**src/rtl/chunk_serial_adder_pkg.sv**
```systemverilog
// rtl/chunk_serial_adder_pkg.sv - state encoding and parameter helpers for the chunk-serial adder
package chunk_serial_adder_pkg;

  typedef enum logic [1:0] {
    IDLE = 2'd0,
    RUN  = 2'd1,
    DONE = 2'd2
  } state_t;

  // Chunk index width; a single-chunk adder still keeps a 1-bit index.
  function automatic int calc_cw(input int nch);
    return (nch <= 1) ? 1 : $clog2(nch);
  endfunction

  function automatic bit widths_ok(input int width, input int chunk);
    return (chunk >= 1) && (chunk <= width) && ((width % chunk) == 0);
  endfunction

endpackage

```
**src/rtl/chunk_serial_adder_chunk_add.sv**
```systemverilog
// rtl/chunk_serial_adder_chunk_add.sv - combinational CHUNK-bit adder slice with carry into its top bit
module chunk_add #(
  parameter int CHUNK = 4
) (
  input  logic [CHUNK-1:0] x,
  input  logic [CHUNK-1:0] y,
  input  logic             ci,
  output logic [CHUNK-1:0] s,
  output logic             co,
  output logic             c_msb_in
);

  logic [CHUNK:0] full;

  assign full = {1'b0, x} + {1'b0, y} + {{CHUNK{1'b0}}, ci};
  assign s    = full[CHUNK-1:0];
  assign co   = full[CHUNK];
  // Top sum bit is x^y^carry-in, so the carry into it falls out of the sum.
  assign c_msb_in = s[CHUNK-1] ^ x[CHUNK-1] ^ y[CHUNK-1];

endmodule

```
**src/rtl/chunk_serial_adder.sv**
```systemverilog
// rtl/chunk_serial_adder.sv - multi-cycle adder, CHUNK bits per clock, LS chunk first
// Optional subtract mode (sub port) enabled by defining CHUNK_SERIAL_ADDER_SUB_EN.
module chunk_serial_adder
  import chunk_serial_adder_pkg::*;
#(
  parameter int WIDTH = 16,
  parameter int CHUNK = 4
) (
  input  logic             clk,
  input  logic             rst,
  input  logic             in_valid,
  output logic             in_ready,
  input  logic [WIDTH-1:0] a,
  input  logic [WIDTH-1:0] b,
  input  logic             cin,
`ifdef CHUNK_SERIAL_ADDER_SUB_EN
  input  logic             sub,
`endif
  output logic             out_valid,
  input  logic             out_ready,
  output logic [WIDTH-1:0] sum,
  output logic             cout,
  output logic             ovf
);

  localparam int NCH = WIDTH / CHUNK;
  localparam int CW  = calc_cw(NCH);
  localparam logic [CW-1:0] LAST_IDX = CW'(NCH - 1);

  if (!widths_ok(WIDTH, CHUNK)) begin : g_param_check
    $error("chunk_serial_adder: WIDTH must be a positive multiple of CHUNK");
  end

  state_t           state;
  state_t           state_n;
  logic [CW-1:0]    idx;
  logic             carry;
  logic [WIDTH-1:0] a_q;
  logic [WIDTH-1:0] b_q;
  logic [WIDTH-1:0] sum_q;
  logic             cout_q;
  logic             ovf_q;
  logic             sub_q;
  logic             last_chunk;

  logic [CHUNK-1:0] cx;
  logic [CHUNK-1:0] cy;
  logic [CHUNK-1:0] cs;
  logic             cco;
  logic             cmsb;

  assign last_chunk = (idx == LAST_IDX);

  // Subtraction reuses the adder: invert B here, force carry-in at accept.
  assign cx = a_q[idx*CHUNK +: CHUNK];
  assign cy = sub_q ? ~b_q[idx*CHUNK +: CHUNK] : b_q[idx*CHUNK +: CHUNK];

  chunk_add #(
    .CHUNK (CHUNK)
  ) u_chunk_add (
    .x        (cx),
    .y        (cy),
    .ci       (carry),
    .s        (cs),
    .co       (cco),
    .c_msb_in (cmsb)
  );

  always_ff @(posedge clk) begin
    if (rst) begin
      state <= IDLE;
    end else begin
      state <= state_n;
    end
  end

  always_comb begin
    state_n = state;
    case (state)
      IDLE:    if (in_valid)   state_n = RUN;
      RUN:     if (last_chunk) state_n = DONE;
      DONE:    if (out_ready)  state_n = IDLE;
      default:                 state_n = IDLE;
    endcase
  end

  always_comb begin
    in_ready  = (state == IDLE);
    out_valid = (state == DONE);
  end

  always_ff @(posedge clk) begin
    if (rst) begin
      a_q    <= '0;
      b_q    <= '0;
      carry  <= 1'b0;
      idx    <= '0;
      sum_q  <= '0;
      cout_q <= 1'b0;
      ovf_q  <= 1'b0;
    end else begin
      case (state)
        IDLE: begin
          if (in_valid) begin
            a_q <= a;
            b_q <= b;
            idx <= '0;
`ifdef CHUNK_SERIAL_ADDER_SUB_EN
            carry <= sub ? 1'b1 : cin;
`else
            carry <= cin;
`endif
          end
        end
        RUN: begin
          sum_q[idx*CHUNK +: CHUNK] <= cs;
          carry <= cco;
          if (last_chunk) begin
            cout_q <= cco;
            ovf_q  <= cmsb ^ cco;
            idx    <= '0;
          end else begin
            idx <= idx + CW'(1);
          end
        end
        default: ;
      endcase
    end
  end

`ifdef CHUNK_SERIAL_ADDER_SUB_EN
  always_ff @(posedge clk) begin
    if (rst) begin
      sub_q <= 1'b0;
    end else if (state == IDLE && in_valid) begin
      sub_q <= sub;
    end
  end
`else
  assign sub_q = 1'b0;
`endif

  assign sum  = sum_q;
  assign cout = cout_q;
  assign ovf  = ovf_q;

endmodule

```
**config.mk**
```make
export PLATFORM = ihp-sg13g2
export DESIGN_NAME = chunk_serial_adder
export DESIGN_NICKNAME = d
export VERILOG_FILES = /design/src/rtl/chunk_serial_adder_pkg.sv /design/src/rtl/chunk_serial_adder_chunk_add.sv /design/src/rtl/chunk_serial_adder.sv
export SDC_FILE = /design/constraint.sdc
export NUM_CORES = 1
export LEC_CHECK = 0
export BUFFER_PORTS_ARGS = -buffer_cell sg13g2_buf_2
export CORE_ASPECT_RATIO = 1.1
export CORE_UTILIZATION = 53
export DETAILED_ROUTE_END_ITERATION = 8
export PLACE_DENSITY = 0.77
export SLEW_MARGIN = 10
export SYNTH_ARGS = -nofsm -noshare
export SYNTH_HDL_FRONTEND = slang
export SYNTH_HIERARCHICAL = 1
export SYNTH_SLANG_ARGS = --single-unit
```
**constraint.sdc**
```tcl
create_clock -name clk -period 4.85 [get_ports clk]
set_clock_uncertainty 0.1 [all_clocks]
set_input_delay 0.485 -clock clk [delete_from_list [all_inputs] [get_ports clk]]
set_output_delay 0.485 -clock clk [all_outputs]
set_load 0.05 [all_outputs]
```
; ---- Word level (Yosys, flattened, before mapping)
; Cells that the tools add are included.
[op_classes]
n_addsub = 4
eq_ne = 6
shifts = 4
muxes = 10
n_bitwise = 3
reduce_logical = 6
[ops]
columns = op, n
row1 = $neg 4->34, 1
row2 = $shift 4x34->16 const A, 1
row3 = $shiftx 4x34->16, 1
row4 = $shiftx 16x5->4, 2
row5 = $bwmux 16, 1
row6 = $mux 2, 5
row7 = $pmux 2 s3, 1
row8 = $reduce_and 2->1, 3
row9 = $add 4x4->5, 1
row10 = $add 5x1->5, 1
row11 = $eq 2x2->1 const B, 2
row12 = $ne 2x2->1 const B, 2
row13 = $pmux 2 s2, 1
row14 = $reduce_and 3->1, 1
row15 = $xor 1x1->1, 3
row16 = $add 2x1->2 const B, 1
row17 = $eq 2x1->1 const B, 1
row18 = $logic_not 2->1, 1
row19 = $ne 2x1->1 const B, 1
row20 = $pmux 1 s2, 1
row21 = $reduce_bool 2->1, 1
row22 = $mux 1, 1
[word_totals]
regBits = 55
in_bits = 37
output_inout_bits = 20
elab_cells = 41

; ---- Logic depth before layout (Yosys ltp)
; Gate-level depths: netlist (run 1).
[logic_depth]
ltp_word = 6
depth_mapped = 10

; ---- By module
; The synthesis (run 1) kept the hierarchy.
[by_module_without_submodules]
columns = module, instances, cells_each, area_each_um2, seq_area_each_um2
row1 = chunk_serial_adder, 1, 272, 5169.2, 2694.4
row2 = chunk_add, 1, 22, 243.1, 0.0

; ---- Worst setup path before layout (run 1)
; No wires, ideal clock.
[synth_path]
kind = register to register
from = register idx[0]
to = register sum_q[3], in the netlist sum[3]
setup_time_ps = 118
arrival_time_ps = 1354
required_ps = 4632
slack_ps = 3278
stages_incl_launch_ff = 11
path_buffers = 2
path_cell_list = dfrbpq_1 buf_2 buf_4 mux4_1 nor2_1 or3_1 a21o_1 inv_2 xnor2_1 nor2b_1 mux2_1
[synth_between]
elab_chain_cells = 5
word_cells_on_any_way = 8
[synth_lines]
columns = element, line_no
row1 = from (decl), chunk_serial_adder.sv:36  ; logic [CW-1:0] idx;
row2 = from (signal assigned), chunk_serial_adder.sv:123  ; idx <= idx + CW'(1);
row3 = $shiftx 16x5->4, chunk_serial_adder.sv:56  ; assign cy = sub_q ? ~b_q[idx*CHUNK +: CHUNK] : b_q[idx*CHUNK +: CHUNK];
row4 = net cy[0], chunk_serial_adder.sv:47  ; logic [CHUNK-1:0] cy;
row5 = $add 4x4->5, chunk_serial_adder_chunk_add.sv:15  ; assign full = {1'b0, x} + {1'b0, y} + {{CHUNK{1'b0}}, ci};
row6 = $add 5x1->5, chunk_serial_adder_chunk_add.sv:15
row7 = net cs[3], chunk_serial_adder.sv:48  ; logic [CHUNK-1:0] cs;
row8 = $shiftx 4x34->16, chunk_serial_adder.sv:116  ; sum_q[idx*CHUNK +: CHUNK] <= cs;
row9 = $bwmux 16, chunk_serial_adder.sv:116
row10 = "to (signal, indexed assignment)", chunk_serial_adder.sv:116
row11 = to (decl), chunk_serial_adder.sv:40  ; logic [WIDTH-1:0] sum_q;
; The timed path passes the listed nets, and every way through them passes these cells.
; A chain may end at the register's enable or synchronous reset.

; ---- Worst setup path after layout (run 1)
; Same ends and word-level chain as after synthesis.

==> reports/summary.txt, run 1 <==
Crit. Startpoint: idx[0]
Wirelength per Cell: 22.4 um
GRT Residual Overflow: 0
Vias: 2,348
Post-CTS Setup Bufs: 0
Startpoint Class: register
CP required: 4.87 ns
CTS tree: done
TritonCTS Sinks: 55
Total power: 0.904 mW
Count of different cell masters after synthesis: 29
Tapcell count: 0
Htree depth: 3
DR iter-0 viols: 149
Initial antenna violation count: 0
Final TNS setup: 0 ns
Fin worst setup slack: 3.00 ns
Worst EP arrival: 1.87 ns
Compound-cell area share of the yosys netlist: 16.4%
Outcome: finished clean
Worst vdd ir: 1860 uV
Filler cells: 527
Syn. warnings: 4
Detailed placer's ending HPWL: 7.61 mm
Crit path time final: 1.85 ns
Fin area: 0.00625 mm^2
Gr usage total: 7.36%
Max-cap viol count: 0
Slew margin rel.: 86.2%
Worst R2R Path Depth: 9
P_int: 0.747 mW
Yosys top cell area share: 49.8%
Launching point of the worst reg2reg path: idx[0]
CTS Root Cell: buf_4
Worst-case clock buffer depth: 2
Net count, final: 459
Mean Syn Cell Area: 18.4 um^2
Clk slew on worst S/H paths: 0.05 ns
Comb pwr share: 11.0%
Mapped Cells: 294
Placeable Area: 0.00980 mm^2
Max FO, Critical Path: 8
Die Y: 141 um
Register bit total from synthesis: 55
RSZ-0062 raised after global routing: false
Synth area leaders: dfrbpq_1 50%, a21oi_1 7.5%, o21ai_1 7.2%
Io pins: 57
Area of the multi-input gates: 0.00222 mm^2
Crit path to: sum[3]
Sequential share of the synthesized area: 49.8%
Chip width: 131 um
Reg2Reg Setup Slack: 3.00 ns
Clock share of power: 17.8%
Net Sw Frac: 17.3%
Final core utilization: 63.8%
Most frequent cell after synthesis: dfrbpq_1
Mapped Area: 0.00541 mm^2
Vias in the first global route: 2,483
Top post-synthesis cells by count: 55 x dfrbpq_1, 45 x a21oi_1, 43 x o21ai_1, 41 x nand3_1, 16 x nor2b_1
Port bufs: 56
Register Area: 0.00269 mm^2
Slew @ Worst Pin: 0.347 ns
Dpl cells: 411
PostCTS Resize Cnt: 0
P per Cell Area: 145 mW/mm^2
Max-fanout violation count: 0
# hold bufs at CTS: 0
First-pass GRT wire length: 15.1 mm
Top cell type by total area after synthesis: dfrbpq_1
TritonRoute pass-1 iters: 4
Post-Layout Cell Count: 421
Share of cells above drive strength 1: 16.2%
Antenna diodes: 0
Xor/xnor share of the synthesized area: 2.41%
Switch Pwr: 0.156 mW
Sequential power share: 71.2%
Mux share of post-synthesis cell area: 8.65%
Lkg Pwr: 246 nW
Routed WL: 9.42 mm
Largest family of logic cells by synthesized area: compound AO/OA/AOI/OAI gates
Final hold slack: 0.212 ns
Reg2reg end: sum[3]
Setup WS pre-CTS: 3.02 ns
Num CTS Buffers: 9
DIE AREA: 0.0185 mm^2
Area after DPL: 0.00612 mm^2
Largest net degree at the start of global routing: 9
Starting Density: 55.2%
Setup violations, final: 0
Area Growth Syn to Fin: 15.5%
Simple-gate area share of the yosys netlist: 13.5%
Final GP Congestion: 0.508
Worst Hold Class: reg2reg
Worst setup EP type: register
Row count: 27
DRC violations left: 0
Max-slew violations: 0
Commonest register cell after synthesis: dfrbpq_1
Max Freq: 0.539 GHz
Crit Path Class: reg2reg
Final hold viol count: 0
Remaining antenna violation count after routing: 0
Worst-Skew Late Latency: 0.24 ns
Final period util: 38.2%
Vias per cell: 5.58
==> metal layers <==
metal | routed length [um] | track usage (%) | vias to the layer above | share of wire (%)
Metal5 | 0 | 0 | - | 0
Metal4 | 220 | 0 | 0 | 2.3
Metal3 | 4000 | 11.1 | 37 | 42
Metal2 | 5200 | 19.5 | 1011 | 55
Metal1 | - | - | 1300 | -
==> flip-flops by register name (all words and copies together) (netlist names) <==
name / flops
state: 2
sum: 16
carry: 1
b_q: 16
a_q: 16
idx: 2
ovf: 1
cout: 1
==> area by class of cell <==
type,count,share of cell area (%)
timing repair buffer,90,12.1
inverter,7,0.842
sequential,55,43.1
clock inverter,1,0.0871
tie,55,6.38
clock buffer,9,2.09
multi-input combinational,204,35.4
==> cell families after synthesis <==
kind of cell              count (synthesis)
AOI/OAI and AO/OA                        95
and+or+nand+nor                          83
DFF                                      55
buffers and inverters                    34
muxes                                    17
xor gates and xnor gates                  9
other                                     1
==> worst max-delay path: stages (launching register included) <==
cell and delay (ns):
dfrbpq_1 0.19, buf_1 0.29, mux4_1 0.36, nor2_1 0.10, or3_1 0.12, a21o_1 0.13
inv_2 0.04, xnor2_1 0.13, nor2b_1 0.16, mux2_1 0.12
==> worst min-delay path by stage <==
stage               startpoint  endpoint  slack (ns)  cells past startpoint
floorplan               a_q[4]    a_q[4]        0.18                      2
global placement           ovf       ovf        0.20                      2
detailed placement        cout      cout        0.20                      2
CTS                       cout      cout        0.21                      2
global route              cout      cout        0.23                      2
finish                 sum[14]   sum[14]        0.21                      2
==> layout by cell type (no fill, tap or decap) <==
cell type  Yosys  final
buf_2          7     56
dfrbpq_1      55     55
tiehi          1     55
a21oi_1       45     45
o21ai_1       43     43
nand3_1       41     41
buf_1          4     34
nor2b_1       16     16
nor2_1        10     10
mux2_1         9      9
buf_4          3      9
mux4_1         8      8
xnor2_1        7      7
inv_1          5      6
nand2_1        5      5
and2_1         3      3
nand2b_1       3      3
a22oi_1        3      3
a21o_1         2      2
xor2_1         2      2
nor3_1         2      2
or2_1          1      1
inv_8          1      1
a221oi_1       1      1
nor4_1         1      1
a21oi_2        1      1
or3_1          1      1
inv_2          1      1
==> power by group through the flow <==
| stage | registers, mW | logic [mW] | clock network (mW) |
|---|---|---|---|
| final | 0.644 | 0.0992 | 0.161 |
| after global routing | 0.644 | 0.109 | 0.182 |
| after CTS | 0.643 | 0.0982 | 0.167 |
| after detailed placement | 0.652 | 0.0978 | 0 |
| after global placement | 0.652 | 0.0956 | 0 |
| after floorplan | 0.654 | 0.0786 | 0 |
No activity file was read; power rests on OpenSTA's default activity.
==> run 2, diff against run 1 <==
CORE_UTILIZATION = 51   (was 53)
PLACE_DENSITY = 0.78   (was 0.77)
clock period = 1.6 ns   (was 4.85 ns; I/O delays follow)
==> run 2 against run 1 <==
Register-to-register slack lost 2.9 ns. Sequential share of layout area shrank 3.4 points. Sequential power rose to 3.0 times the previous value. Via count rose by 7.8%. Worst hold slack worse by 0.20 ns. Final cell count grew 7.8%. Largest power group unchanged. Utilization rose by 1.7 points. Maximum frequency rose by 21%. Clock-buffer cell count unchanged.
==> reports/summary.txt, run 2 (synthesized netlist as in run 1, its figures left out) <==
Worst setup EP type: register
Initial antenna violation count: 0
Row count: 28
Detailed placer's ending HPWL: 7.66 mm
Die Y: 143 um
Worst EP arrival: 1.56 ns
RSZ-0062 raised after global routing: true
Io pins: 57
Worst-Skew Late Latency: 0.24 ns
Num CTS Buffers: 9
Most frequent cells in the layout: 57 x buf_2, 55 x tiehi, 53 x dfrbpq_1
DIE AREA: 0.0191 mm^2
Vias in the first global route: 2,667
Clk slew on worst S/H paths: 0.05 ns
Max-slew violations: 0
Slew margin rel.: 88.2%
Commonest non-fill, non-tap cell in the layout: buf_2
Critical path, cell by cell: buf_8 > mux4_1 > nor2_2 > or3_1 > a21o_1 > inv_2 > xnor2_1 > nor2b_2 > mux2_1
First-pass GRT wire length: 16.5 mm
Crit Path Class: reg2reg
Remaining antenna violation count after routing: 0
Port bufs: 56
Final TNS setup: 0 ns
Lkg Pwr: 265 nW
DRC violations left: 0
Max FO, Critical Path: 5
Fin worst setup slack: 0.0703 ns
Vias per cell: 5.57
CP required: 1.63 ns
Largest net degree at the start of global routing: 9
Share of cells above drive strength 1: 17.2%
Routed WL: 10.2 mm
Outcome: finished clean
Max-fanout violation count: 0
Slew @ Worst Pin: 0.297 ns
CTS Root Cell: buf_4
CTS tree: done
Wirelength per Cell: 22.5 um
Vias: 2,530
Critical path buffers and inverters: 2
Worst Hold Class: in2reg
Area Growth Syn to Fin: 25.4%
Chip width: 133 um
TritonCTS Sinks: 55
Final hold viol count: 0
Post-Layout Cell Count: 454
Max-cap viol count: 0
GRT Residual Overflow: 0
Startpoint Class: register
Filler cells: 506
Dpl cells: 413
Gr usage total: 7.79%
Crit path time final: 1.53 ns
Slowest cell on crit path: mux4_1
Max Freq: 0.654 GHz
Final GP Congestion: 0.521
Setup violations, final: 0
Final core utilization: 65.5%
Antenna diodes: 0
Slowest stage delay, CP: 0.26 ns
TritonRoute pass-1 iters: 4
DR iter-0 viols: 118
Final period util: 95.6%
Worst-case clock buffer depth: 2
Setup WS pre-CTS: -0.0178 ns
Htree depth: 3
P per Cell Area: 413 mW/mm^2
Tapcell count: 0
Net count, final: 492
CP top delay family: multiplexers
Placeable Area: 0.0104 mm^2
Worst vdd ir: 3880 uV
Starting Density: 52.2%
run 2: cell count changes in the layout (fill, tap and decap cells not counted), sizes merged:
cell | previous run | this run
dlygate4sd3 | 0 | 28
buf | 99 | 104
run 2: worst min-delay path: stages:
cell and delay [ns]:
buf_2 0.06, nand3_1 0.04, a21oi_1 0.06
run 2: path summary, 6_finish.rpt:
check	from	end	slack (ns)	depth (start not counted)
hold / removal	a[7]	a_q[7]	0.009	3
setup reg to reg	idx[0]	sum[3]	0.07	9
setup / recovery	idx[0]	sum[3]	0.07	9
hold reg to reg	ovf	ovf	0.21	2
run 2: cell type report:
type,count,area [um^2],area share [%]
timing repair buffer,123,1270,18.7
multi-input combinational,204,2240,33.0
tie,55,399,5.88
clock inverter,1,5.44,0.0802
clock buffer,9,131,1.92
inverter,7,52.6,0.775
sequential,55,2700,39.7
run 2: per-layer routing:
layer	vias up	wire length (um)	global-route usage (%)
Metal1	1365	-	-
Metal4	0	153	0
Metal2	1123	5830	21.3
Metal3	42	4240	11.2
Metal5	-	0	0
run 2: timing repair:
action / CTS / global route
gates resized for setup: 2 / 7
endpoints found under the hold margin: 27 / 1
setup endpoints to repair: 4 / 9
hold buffers: 27 / 1
pin swaps: 0 / 2
setup buffers: 1 / 2
run 2: per-stage QoR:
stage | cell area, um^2 | hold slack [ns] | power, mW
final | 6790 | 0.00888 | 2.80
after global routing | 6790 | 0.000119 | 2.91
after detailed placement | 6150 | 0.200 | 2.28
after CTS | 6740 | 0.00154 | 2.81
after global placement | 6150 | 0.194 | 2.27
after floorplan | 5800 | 0.164 | 2.22
run 2: power by group:
group | total (mW) | internal [mW] | switching, mW
Clock | 0.495 | 0.209 | 0.286
Combinational | 0.355 | 0.174 | 0.181
Sequential | 1.95 | 1.93 | 0.0260
==> run 3, diff against run 2 <==
REMOVE_ABC_BUFFERS = 1   (was default)
==> run 3 against run 2 <==
Register-to-register slack about the same. Sequential cell count unchanged. Setup slack got worse by 0.012 ns. Via count increased by 2.8%. Sequential share of layout area decreased by 0.55 points. Die area unchanged. Critical path depth unchanged. Utilization increased by 0.88 points. Worst hold slack improved by 0.0018 ns. Critical endpoint unchanged. Largest power group unchanged.
==> reports/summary.txt, run 3 (synthesized netlist as in run 1, its figures left out) <==
Final hold viol count: 0
Dpl cells: 416
Post-Layout Cell Count: 462
Die Y: 143 um
Share of cells above drive strength 1: 16.2%
RSZ-0062 raised after global routing: true
DIE AREA: 0.0191 mm^2
Chip width: 133 um
Fin area: 0.00688 mm^2
Worst setup EP type: register
Outcome: finished clean
Row count: 28
DRC violations left: 0
Max-fanout violation count: 0
First-pass GRT wire length: 16.2 mm
Remaining antenna violation count after routing: 0
Wirelength per Cell: 22.2 um
Max Freq: 0.648 GHz
Htree depth: 3
Vias in the first global route: 2,681
Commonest non-fill, non-tap cell in the layout: buf_2
Routed WL: 10.2 mm
Placeable Area: 0.0104 mm^2
Io pins: 57
Worst EP arrival: 1.57 ns
Worst vdd ir: 2560 uV
GRT Residual Overflow: 0
Metal2 wire length: 5.62 mm
Worst-case clock buffer depth: 2
Final core utilization: 66.4%
Max-cap viol count: 0
Final period util: 96.4%
Area Growth Syn to Fin: 27.1%
Most frequent cells in the layout: 58 x buf_2, 55 x tiehi, 54 x dfrbpq_1
Startpoint Class: register
DR iter-0 viols: 150
Net count, final: 500
Worst-Skew Late Latency: 0.24 ns
Final GP Congestion: 0.511
WL Metal4: 201 um
Tapcell count: 0
Slew @ Worst Pin: 0.224 ns
Worst Hold Class: in2reg
Vias: 2,601
Detailed placer's ending HPWL: 7.64 mm
Initial antenna violation count: 0
Crit path time final: 1.54 ns
Slew margin rel.: 91.0%
Routed wl Metal3: 4.42 mm
CTS tree: done
Gr usage total: 7.57%
Largest net degree at the start of global routing: 9
Clk slew on worst S/H paths: 0.05 ns
TritonCTS Sinks: 55
CP required: 1.62 ns
Area after DPL: 0.00619 mm^2
Max-slew violations: 0
Lkg Pwr: 258 nW
Max FO, Critical Path: 8
P per Cell Area: 408 mW/mm^2
TritonRoute pass-1 iters: 4
Vias per cell: 5.63
Final hold slack: 0.0107 ns
Starting Density: 52.2%
Final TNS setup: 0 ns
Num CTS Buffers: 9
CTS Root Cell: buf_4
Antenna diodes: 0
Crit Path Class: reg2reg
Setup violations, final: 0
Port bufs: 56
==> run 3: stage by stage <==
stage | setup WS [ns] | power (mW)
after global routing | -0.0166 | 2.91
after detailed placement | 0.0182 | 2.28
final | 0.0579 | 2.81
after CTS | 0.00704 | 2.81
after floorplan | -0.0637 | 2.16
after global placement | 0.0671 | 2.27
==> run 3: final cells by class <==
cell class              instances  area (um^2)
clock buffers                   9          131
flip-flops and latches         55         2700
clock inverters                 1         5.44
multi-input cells             204         2220
inverters                       7         52.6
repair buffers                131         1380
fillers                       515         3480
tie cells                      55          399
==> run 3: layer usage <==
| metal | GRT usage (%) | share of wire, % |
|---|---|---|
| Metal5 | 0 | 0 |
| Metal3 | 11.2 | 43 |
| Metal4 | 0 | 2.0 |
| Metal2 | 20.3 | 55 |
==> run 3: worst max-delay path, stage by stage (launching register included) <==
cell and delay [ns]:
dfrbpq_2 0.20, buf_8 0.09, mux4_1 0.25, nor2_1 0.10, or3_1 0.12, a21o_1 0.14, inv_2 0.05, xnor2_1 0.13
nor2b_2 0.15, mux2_1 0.10
==> run 3: path summary, 6_finish.rpt <==
check                 to  cells after the start   start  slack, ns
setup / recovery  sum[3]                      9  idx[0]       0.06
setup reg to reg  sum[3]                      9  idx[0]       0.06
hold reg to reg   sum[9]                      2  sum[9]       0.21
hold / removal    b_q[3]                      3    b[3]       0.01
==> run 3: power breakdown <==
group          internal (mW)  switching [mW]
registers               1.93          0.0247
clock network          0.209           0.280
logic                  0.182           0.183
total                   2.32           0.487
==> run 3: timing repair <==
item	in CTS	in global routing
hold buffers	29	1
endpoints found under the hold margin	29	1
setup endpoints to repair	0	6
setup buffers	0	6
gates resized for setup	0	2
